## src/rtl/add_share_arbiter_pkg.sv

```systemverilog
// Shared definitions for the add_share_arbiter slice.
package add_share_arbiter_pkg;

    // Datapath width of the shared adder. Signed overflow occurs when both
    // operands have the same sign and the sum's sign differs from it.
    localparam int unsigned WORD_W = 64;

    // Response slot occupancy.
    typedef enum logic {
        SLOT_EMPTY = 1'b0,
        SLOT_FULL  = 1'b1
    } slot_e;

endpackage

```

## src/rtl/add_64bit.sv

```systemverilog
// 64-bit signed adder with overflow flag.
module add_64bit (
    input  logic [63:0] a,
    input  logic [63:0] b,
    output logic [63:0] sum,
    output logic        overflow
);

    // Wrap-around sum; overflow when same-signed operands yield an opposite-signed sum.
    always_comb begin
        sum      = a + b;
        overflow = (a[63] == b[63]) && (sum[63] != a[63]);
    end

endmodule

```

## src/rtl/add_share_arbiter_rr_grant.sv

```systemverilog
// Combinational round-robin grant: first valid request at or above ptr, modulo NREQ.
module rr_grant #(
    parameter int unsigned NREQ = 4,
    parameter int unsigned ID_W = $clog2(NREQ)
) (
    input  logic [NREQ-1:0] req,
    input  logic [ID_W-1:0] ptr,
    output logic [NREQ-1:0] grant,
    output logic [ID_W-1:0] gidx,
    output logic            any
);

    logic [2*NREQ-1:0] dbl;
    logic [NREQ-1:0]   rot;
    int unsigned       pos;

    // Rotate requests so ptr lands at bit 0, then take the lowest set bit.
    always_comb begin
        dbl   = {req, req} >> ptr;
        rot   = dbl[NREQ-1:0];
        pos   = 0;
        gidx  = '0;
        any   = 1'b0;
        grant = '0;
        for (int unsigned j = 0; j < NREQ; j++) begin
            if (!any && rot[j]) begin
                any = 1'b1;
                pos = 32'(ptr) + j;
                if (pos >= NREQ) begin
                    pos = pos - NREQ;
                end
                gidx = pos[ID_W-1:0];
            end
        end
        for (int unsigned i = 0; i < NREQ; i++) begin
            grant[i] = any && (32'(gidx) == i);
        end
    end

endmodule

```

## src/rtl/add_share_arbiter.sv

```systemverilog
// Round-robin sharing of one add_64bit among NREQ requesters with a single
// registered response slot under valid/ready backpressure.
module add_share_arbiter
    import add_share_arbiter_pkg::*;
#(
    parameter int unsigned NREQ = 4,
    parameter int unsigned ID_W = $clog2(NREQ)
) (
    input  logic                   clk,
    input  logic                   rst_n,
    input  logic [NREQ-1:0]        req_valid,
    output logic [NREQ-1:0]        req_ready,
    input  logic [NREQ*WORD_W-1:0] req_a,
    input  logic [NREQ*WORD_W-1:0] req_b,
    output logic                   resp_valid,
    input  logic                   resp_ready,
    output logic [WORD_W-1:0]      resp_sum,
    output logic                   resp_overflow,
    output logic [ID_W-1:0]        resp_id
);

    slot_e             slot_q, slot_d;
    logic [NREQ-1:0]   grant;
    logic [ID_W-1:0]   gidx;
    logic              any;
    logic [ID_W-1:0]   ptr_q, ptr_nxt;
    logic              can_accept, accept;
    logic [WORD_W-1:0] op_a, op_b, add_sum;
    logic              add_ovf;

    rr_grant #(
        .NREQ (NREQ),
        .ID_W (ID_W)
    ) u_grant (
        .req   (req_valid),
        .ptr   (ptr_q),
        .grant (grant),
        .gidx  (gidx),
        .any   (any)
    );

    add_64bit u_add (
        .a        (op_a),
        .b        (op_b),
        .sum      (add_sum),
        .overflow (add_ovf)
    );

    // Handshake: accept only when the slot is empty or draining, never in reset.
    always_comb begin
        resp_valid = (slot_q == SLOT_FULL);
        can_accept = !resp_valid || resp_ready;
        req_ready  = (rst_n && can_accept) ? grant : '0;
        accept     = rst_n && can_accept && any;
    end

    // Operand mux for the granted requester and wrap-around pointer advance.
    always_comb begin
        op_a = '0;
        op_b = '0;
        for (int unsigned i = 0; i < NREQ; i++) begin
            if (32'(gidx) == i) begin
                op_a = req_a[i*WORD_W +: WORD_W];
                op_b = req_b[i*WORD_W +: WORD_W];
            end
        end
        if (32'(gidx) == NREQ - 1) begin
            ptr_nxt = '0;
        end else begin
            ptr_nxt = gidx + 1'b1;
        end
    end

    // Slot next-state: fill on accept, empty on drain without accept.
    always_comb begin
        slot_d = slot_q;
        if (accept) begin
            slot_d = SLOT_FULL;
        end else if (resp_valid && resp_ready) begin
            slot_d = SLOT_EMPTY;
        end
    end

    // Slot state register.
    always_ff @(posedge clk) begin
        if (!rst_n) begin
            slot_q <= SLOT_EMPTY;
        end else begin
            slot_q <= slot_d;
        end
    end

    // Response data and pointer load only on accept; they hold across drains.
    always_ff @(posedge clk) begin
        if (!rst_n) begin
            resp_sum      <= '0;
            resp_overflow <= 1'b0;
            resp_id       <= '0;
            ptr_q         <= '0;
        end else if (accept) begin
            resp_sum      <= add_sum;
            resp_overflow <= add_ovf;
            resp_id       <= gidx;
            ptr_q         <= ptr_nxt;
        end
    end

endmodule

```

## config.mk

```make
export PLATFORM = asap7
export DESIGN_NAME = add_share_arbiter
export DESIGN_NICKNAME = d
export VERILOG_FILES = /design/src/rtl/add_share_arbiter_pkg.sv /design/src/rtl/add_64bit.sv /design/src/rtl/add_share_arbiter_rr_grant.sv /design/src/rtl/add_share_arbiter.sv
export SDC_FILE = /design/constraint.sdc
export NUM_CORES = 1
export LEC_CHECK = 0
export ABC_AREA = 1
export BUFFER_PORTS_ARGS = -buffer_cell BUFx2_ASAP7_75t_R
export CORE_MARGIN = 1
export CORE_UTILIZATION = 55
export CORNER = TC
export DETAILED_ROUTE_END_ITERATION = 10
export PLACE_DENSITY = 0.85
export SLEW_MARGIN = 25
export SYNTH_ARGS = -nofsm -noshare
export SYNTH_HDL_FRONTEND = slang
export SYNTH_SLANG_ARGS = --single-unit
```

## constraint.sdc

```tcl
# times in ps, capacitances in fF
create_clock -name clk -period 760 [get_ports clk]
set_input_delay 152 -clock clk [delete_from_list [all_inputs] [get_ports clk]]
set_output_delay 152 -clock clk [all_outputs]
set_load 2 [all_outputs]
```

==> results.txt, run 1 <==
- The number of antenna diodes in the final layout is 0.
* Sum of negative setup slack: 0 ps
- At the end of the flow, the number of nets in the layout was 3656.
- The worst setup path is launched from a register.
- Buffer count from post-CTS setup fixing: 0
* Unrepaired setup endpoints after global routing: no
- Across the routed clock network, the largest skew measured is 5.62 ps.
- In this run the count of I/O pins placed on the die edge is 591.
- Each instance of the synthesized netlist takes up on average 0.0976 sq um.
* Minimum period implied by the final worst setup slack: between 700 and 800 ps
- Number of buffers inserted by port buffering: 590
- The final-report max-slew violation count is 0.
- Derived from the worst setup path, the maximum achievable clock frequency is between 1000 and 1500 MHz.
- Share of flip-flops with an asynchronous set or reset: 0
* Worst slew pin tran: 239 ps
- Compared with the post-synthesis result, the final layout area differs by 21.4%.
* Library cell with the largest summed area after synthesis: INVx1
- Worst path setup slack after routing: 35.1 ps
- Buffers from clock root to sink, at most: 2
- Fraction of layout instances using a drive strength above 1: 0.305
- Vert. Die Dim: 23.2 um
- Weighted congestion reported at the end of routability-driven placement: 0.671
* Total detailed-routing wirelength: 7.75 mm
- Core region area: 446 sq um
- Yosys warning total: 1
* CTS tree: built
- Post-detail-place hpwl: 7.08 mm
- Measured along the x axis, the die boundary spans 23.2 um.
* CTS H-Tree Depth: 3
- Of all nets on the critical path, the largest fanout is 12.
- After global routing the overflow that remains totals 0.
- Proportion of synthesized chip area in sequential cells: 0.0825
* Area enclosed by the die boundary: roughly 540 sq um
- In this run the tightest slew margin relative to its limit is 0.254.
* Router iterations before antenna repair: 4
- Dividing the detail-routed wire length by the instance count gives roughly 2.3 um.
- Top FF cell, synth: DFFHQNx1
- The number of different library cells used by synthesis comes to 33.
- Number of non-filler instances in the completed layout: 3297
* Setup Crit Path Kind: register to register
* Endpoints failing setup: 0
- Count of mapped cells out of synthesis: approximately 2.5k
- The initial utilization of the core area, before any placement, comes to 0.555.
* Routed vias/inst: 7.04
- Count of max-cap constraint violations: 0
- At the placement stage, the worst setup path has a slack of 8.36 ps.
* Run status: complete, no violations
* Post-DRT Antenna Nets: 0
- Cell row count: 78
- Remaining routing DRC violations: 0
- The tightest min-delay check is of the register to register type.
* Largest net degree at the start of global routing: 63
- Critical Path Sink Type: register
- For this design, the sink count on the clock tree is 70.
* Worst endpoint data arrival time: 774 ps
- In the finished design, the share of the clock period the worst path needs comes to 0.954.
- DRC violation total after the first TritonRoute iteration: about 360
* Clock Pin Slew Worst Setup and Hold Paths: 28 ps
- Counting flops and latches in the post-synthesis netlist gives 70.
- The number of hold-slack violations in the final timing report was 0.
- By area the synthesized netlist is led by INVx1, NOR2x1, OAI22x1.
- TritonCTS created 9 clock buffers.
- At the worst endpoint, the required time is a little over 800 ps.
- The share of synthesized area in the top cell type comes to 0.125.
- Global-route wire length before repair: 11.6 mm
- At the later pin of the worst-skew pair, clock insertion delay measures 67 ps.
- The mapped netlist covers 247 sq um.
* Syn nets: about 3.1k
- Total via count after detailed routing: 23.2k
* Placed cell count: between 3k and 4k
- The cell sitting at the root of the clock tree is a BUFx4.
* Number of global-route vias before repair: 22.5k
* Total GRT Usage: 0.170
[cell families after synthesis]
| logic type | count (synthesis) | share of synthesized area |
|---|---|---|
| adder cells (fa/ha/maj) | 2 | 0.00136 |
| XOR/XNOR | 134 | 0.0870 |
| AO/OA/AOI/OAI | 715 | 0.353 |
| buffers and inverters | 792 | 0.153 |
| flip-flops | 70 | 0.0825 |
| AND/OR/NAND/NOR | 821 | 0.323 |
[sequential cells by signal, indices dropped and copies added, names as in the netlist]
signal and flops:
ptr_q 2, resp_sum 64, resp_overflow 1, resp_id 2
resp_valid 1
[area by class of cell]
| type | instances | area [sq um] |
|---|---|---|
| clock buffer | 11 | 1.56 |
| clock inverter | 5 | 1.14 |
| fill | 2327 | 145 |
| inverter | 707 | 31.0 |
| multi-input combinational | 1672 | 189 |
| sequential | 70 | 20.4 |
| tap | 156 | 4.55 |
| timing repair buffer | 676 | 52.7 |
[through the flow]
| step | hold WS [ps] | util | area, sq um |
|---|---|---|---|
| 6_report | 55.6 | 0.674 | 300 |
| 5_1_grt | 58.4 | 0.674 | 300 |
| 4_1_cts | 56.5 | 0.674 | 300 |
| 3_5_place_dp | 57.1 | 0.668 | 298 |
| 3_3_place_gp | 56.4 | 0.668 | 298 |
| 2_1_floorplan | 51.4 | - | 247 |
[cell usage in the layout (no fill, tap or decap), types with 3 or more instances in the layout]
master / synthesis / final
AND2x2: 47 / 47
AND3x1: 4 / 4
AO21x1: 46 / 46
AOI21x1: 207 / 207
AOI22x1: 5 / 5
BUFx10: 0 / 3
BUFx2: 50 / 590
BUFx3: 29 / 56
BUFx4: 0 / 9
BUFx6f: 2 / 27
CKINVDCx5p33: 0 / 3
DFFHQNx1: 70 / 69
INVx1: 706 / 705
NAND2x1: 295 / 295
NAND2x2: 5 / 5
NAND3x1: 102 / 102
NOR2x1: 353 / 353
OA21x2: 69 / 69
OAI21x1: 176 / 176
OAI22x1: 207 / 207
OR2x2: 6 / 6
XNOR2x2: 52 / 52
XOR2x2: 81 / 81
[cells in the mapped netlist (6+ instances only)]
| master | count |
|---|---|
| OAI21x1 | 176 |
| AOI21x1 | 207 |
| OR2x2 | 6 |
| NOR2x1 | 353 |
| NAND3x1 | 102 |
| NAND2x1 | 295 |
| XOR2x2 | 81 |
| AND2x2 | 47 |
| DFFHQNx1 | 70 |
| AO21x1 | 46 |
| BUFx2 | 50 |
| INVx1 | 706 |
| OAI22x1 | 207 |
| BUFx3 | 29 |
| XNOR2x2 | 52 |
| OA21x2 | 69 |
[worst max-delay path, cell delays in order (launching register included)]
cell      delay (ps)
DFFHQNx2          93
INVx2             36
NAND2x1           21
AOI21x1           22
NOR2x1            30
NAND2x1           19
NOR2x1            20
INVx1             16
OAI21x1           32
NAND2x2           33
BUFx6f            29
BUFx6f            31
OAI22x1           16
NOR2x1            24
XNOR2x2           50
NOR2x1            26
NAND2x1           18
INVx1             23
NAND2x1           22
NOR2x1            25
AND4x1            37
NOR2x1            19
XOR2x2            33
AOI21x1           12
[routing by layer]
metal  vias up  global-route usage  wire length [um]
M1        9065                   -                 -
M6           2            0.000231                 1
M4         453              0.0803              1210
M2       11800               0.356              2450
M3        1891               0.333              3550
M7           -             0.00136                 6
M5           2              0.0640               522
[final timing paths]
path                                   from            to  slack, ps  cells past startpoint
worst max register to register     ptr_q[0]  resp_sum[37]         35                     23
worst max-delay path               ptr_q[0]  resp_sum[37]         35                     23
worst min-delay path            resp_sum[1]   resp_sum[1]         56                      1
worst min register to register  resp_sum[1]   resp_sum[1]         56                      1
[repair_timing]
action,4_1_cts,5_1_grt
hold buffers,0,0
resized for setup,0,1
setup endpoints to repair,0,4
Power of run 1 is left out: the tool's default activity adds up to more than one toggle a clock period on the data nets, which glitch-free logic cannot reach.
==> run 2: changes to the inputs <==
==> constraint.sdc (replaced) <==
# times in ps, capacitances in fF
create_clock -name clk -period 760 [get_ports clk]
set_input_delay 114 -clock clk [delete_from_list [all_inputs] [get_ports clk]]
set_output_delay 114 -clock clk [all_outputs]
set_load 2 [all_outputs]
==> results.txt, run 2 (same netlist as run 1, synthesis figures left out) <==
* CP endpoint: resp_sum[51]
- Final clock period utilization by the worst path: 0.978 (+0.0237)
- The detailed-route wire length per cell is 2.36 um (+0.41%).
- Number of flip-flops under the largest register name: 64 (unchanged)
* CTS buffer count: 9 (unchanged)
- The insertion delay to the later sink of the worst-skew pair was 66 ps (about the same).
* Data required time of the worst path: 813 ps (+5 ps)
- Reg-to-reg setup timing slack: 17 ps (-18 ps)
* Count of endpoints failing hold in the final timing report: 0 (unchanged)
- Count of antenna diodes in the layout: 0 (unchanged)
* Commonest cells after routing, fill and taps aside: INVx1, BUFx2, NOR2x1
* Biggest registers after layout: resp_sum (64), ptr_q (2), resp_id (2)
- Total grt overflow: 0 (unchanged)
- Run status: complete, no violations
- The via count came to 23.0k (-0.76%).
- The port buffer count is 590 (unchanged).
- Setup Crit Path Kind: register to register
- The wire length reported by the detailed router is 7.72 mm (-0.35%).
- Endpoints failing setup: 0 (unchanged)
- The all-layer global routing usage was 0.168 (-0.00184).
- The remaining design rule violation count is 0 (unchanged).
- Maximum fanout along the worst path: 42 (+30)
- Final Max Tran Viols: 0 (unchanged)
- The number of max-cap violations was 0 (unchanged).
- The y dimension of the die came to 23.2 um (unchanged).
- Minimum period implied by the final worst setup slack: 743 ps (+18.0 ps)
- Weighted congestion reported at the end of routability-driven placement: 0.668 (-0.39%)
- Initial core utilization: 0.555 (unchanged)
- Worst endpoint data arrival time: 796 ps (+23 ps)
- Num Clock Sinks: 70 (unchanged)
- The achievable frequency is 1350 MHz (-2.4%).
* Class of the most critical hold timing path: register to register
* Floorplan die width: 23.2 um (unchanged)
- Routed vias/inst: 7.04 (about the same)
- The detailed placer's ending HPWL was 6.97 mm (-1.5%).
- Final Skew: 4.98 ps (-0.637 ps)
- The layout cell share with drive strength beyond 1 is 0.299 (-0.00558).
- The count of pins on the block boundary is 591 (unchanged).
- The die area was 538 sq um (unchanged).
* Tightest slew margin relative to the limit: 0.362 (+0.108)
* Launch instance of the worst min-delay path: resp_sum[1]
* CP Launch Type: register
- The total of fill cells in the finished design was 2335 (+0.34%).
* # nets final: 3631 (-0.68%)
- R2r endpoint: resp_sum[51]
* Global-route wire length before repair: 11.4 mm (-1.5%)
* Area growth syn-to-layout: 20.4%
- Worst slew pin tran: 204 ps (-34.7 ps)
- Startpoint of the worst register-to-register path: ptr_q[0]
* R2R cell count: 23 (unchanged)
- Most common cell after layout, fill and taps aside: INVx1
- Buffers from clock root to sink, at most: 2 (unchanged)
- The row count was 78 (unchanged).
* Number of global-route vias before repair: 21.9k (-2.6%)
- CTS tree: built
- The count of hold buffers inserted by post-cts repair is 0 (unchanged).
- CTS H-Tree Depth: 3 (unchanged)
- Core region area: 446 sq um (unchanged)
* Unrepaired setup endpoints after global routing: no
* Worst Setup SP: ptr_q[0]
- Top register by number of flip-flops: resp_sum
- Router iterations before antenna repair: 7 (+3)
* Post-DRT Antenna Nets: 0 (unchanged)
- Largest net degree at the start of global routing: 70 (+11%)
- Worst Hold Depth: 1 (unchanged)
- The tree is rooted in a BUFx4.
* Sum of negative setup slack: 0 ps (unchanged)
- STA classifies the critical path endpoint as a register.
- The clock slew at the register clock pins of the worst setup and hold paths was 28 ps (about the same).
- The number of DRC markers in iteration 0 was 315 (-13%).
* Fin util: 0.668 (-0.00595)
[run 2: cell count changes in the layout (fill, tap and decap cells not counted)]
cell and delta:
BUFx3 -25, INVx6 +3, INVx3 +1, INVx5 -1, BUFx24 -1, BUFx16f +2
CKINVDCx5p33 -2, BUFx6f -1, BUFx10 -1
[run 2: timing repair]
action	4_1_cts	5_1_grt
gates resized for setup	0	1
setup endpoints to repair	0	14
setup buffers	0	3
endpoints found under the hold margin	0	0
[run 2: per-stage QoR]
step | hold WS [ps] | instance area, sq um | setup WS [ps] | instances
after floorplan | 51.4 | 247 | 104 | 2534
after global placement | 55.5 | 295 | 32.7 | 3251
after detailed placement | 55.5 | 295 | 16.2 | 3251
after CTS | 55.0 | 297 | 25.8 | 3267
after global routing | 56.4 | 298 | 4.23 | 3272
final | 54.8 | 298 | 17.1 | 3272
[run 2: cell type report]
type / count / area, sq um / area share
inverter: 707 / 31.0 / 0.104
timing repair buffer: 651 / 50.6 / 0.170
clock inverter: 6 / 0.816 / 0.00274
clock buffer: 10 / 1.36 / 0.00456
tap: 156 / 4.55 / 0.0153
multi-input combinational: 1672 / 189 / 0.635
sequential: 70 / 20.4 / 0.0686
[run 2: metal layers]
| layer | global-route usage | part of all wire | wire (um) | up-vias |
|---|---|---|---|---|
| M3 | 0.334 | 0.46 | 3570 | 1967 |
| M1 | - | - | - | 9016 |
| M7 | 0 | 0 | 0 | - |
| M6 | 0 | 0.00052 | 4 | 0 |
| M2 | 0.360 | 0.31 | 2430 | 11600 |
| M5 | 0.0570 | 0.061 | 468 | 8 |
| M4 | 0.0720 | 0.16 | 1250 | 419 |
[run 2: worst min path at each step]
stage,end
2_1_floorplan,resp_sum[1]
3_3_place_gp,resp_sum[1]
3_5_place_dp,resp_sum[1]
4_1_cts,resp_sum[1]
5_1_grt,resp_sum[1]
6_report,resp_sum[1]
[run 2: critical path, stage by stage (launching register included)]
cell      delay, ps
DFFHQNx2         87
INVx2            34
NAND2x1          21
NAND2x1          19
NOR2x1           25
NAND2x1          21
NOR2x1           19
OAI21x1          42
BUFx6f           53
NOR2x1           47
NAND2x1          22
NAND2x1          16
NOR2x1           27
XOR2x2           33
NAND2x1          26
NOR2x1           29
NAND2x1          37
NOR2x1           39
NAND2x1          26
AOI21x1          12
INVx1            14
NAND2x1          12
XNOR2x1          22
AOI21x1          12
Power of run 2 is left out for the same reason.
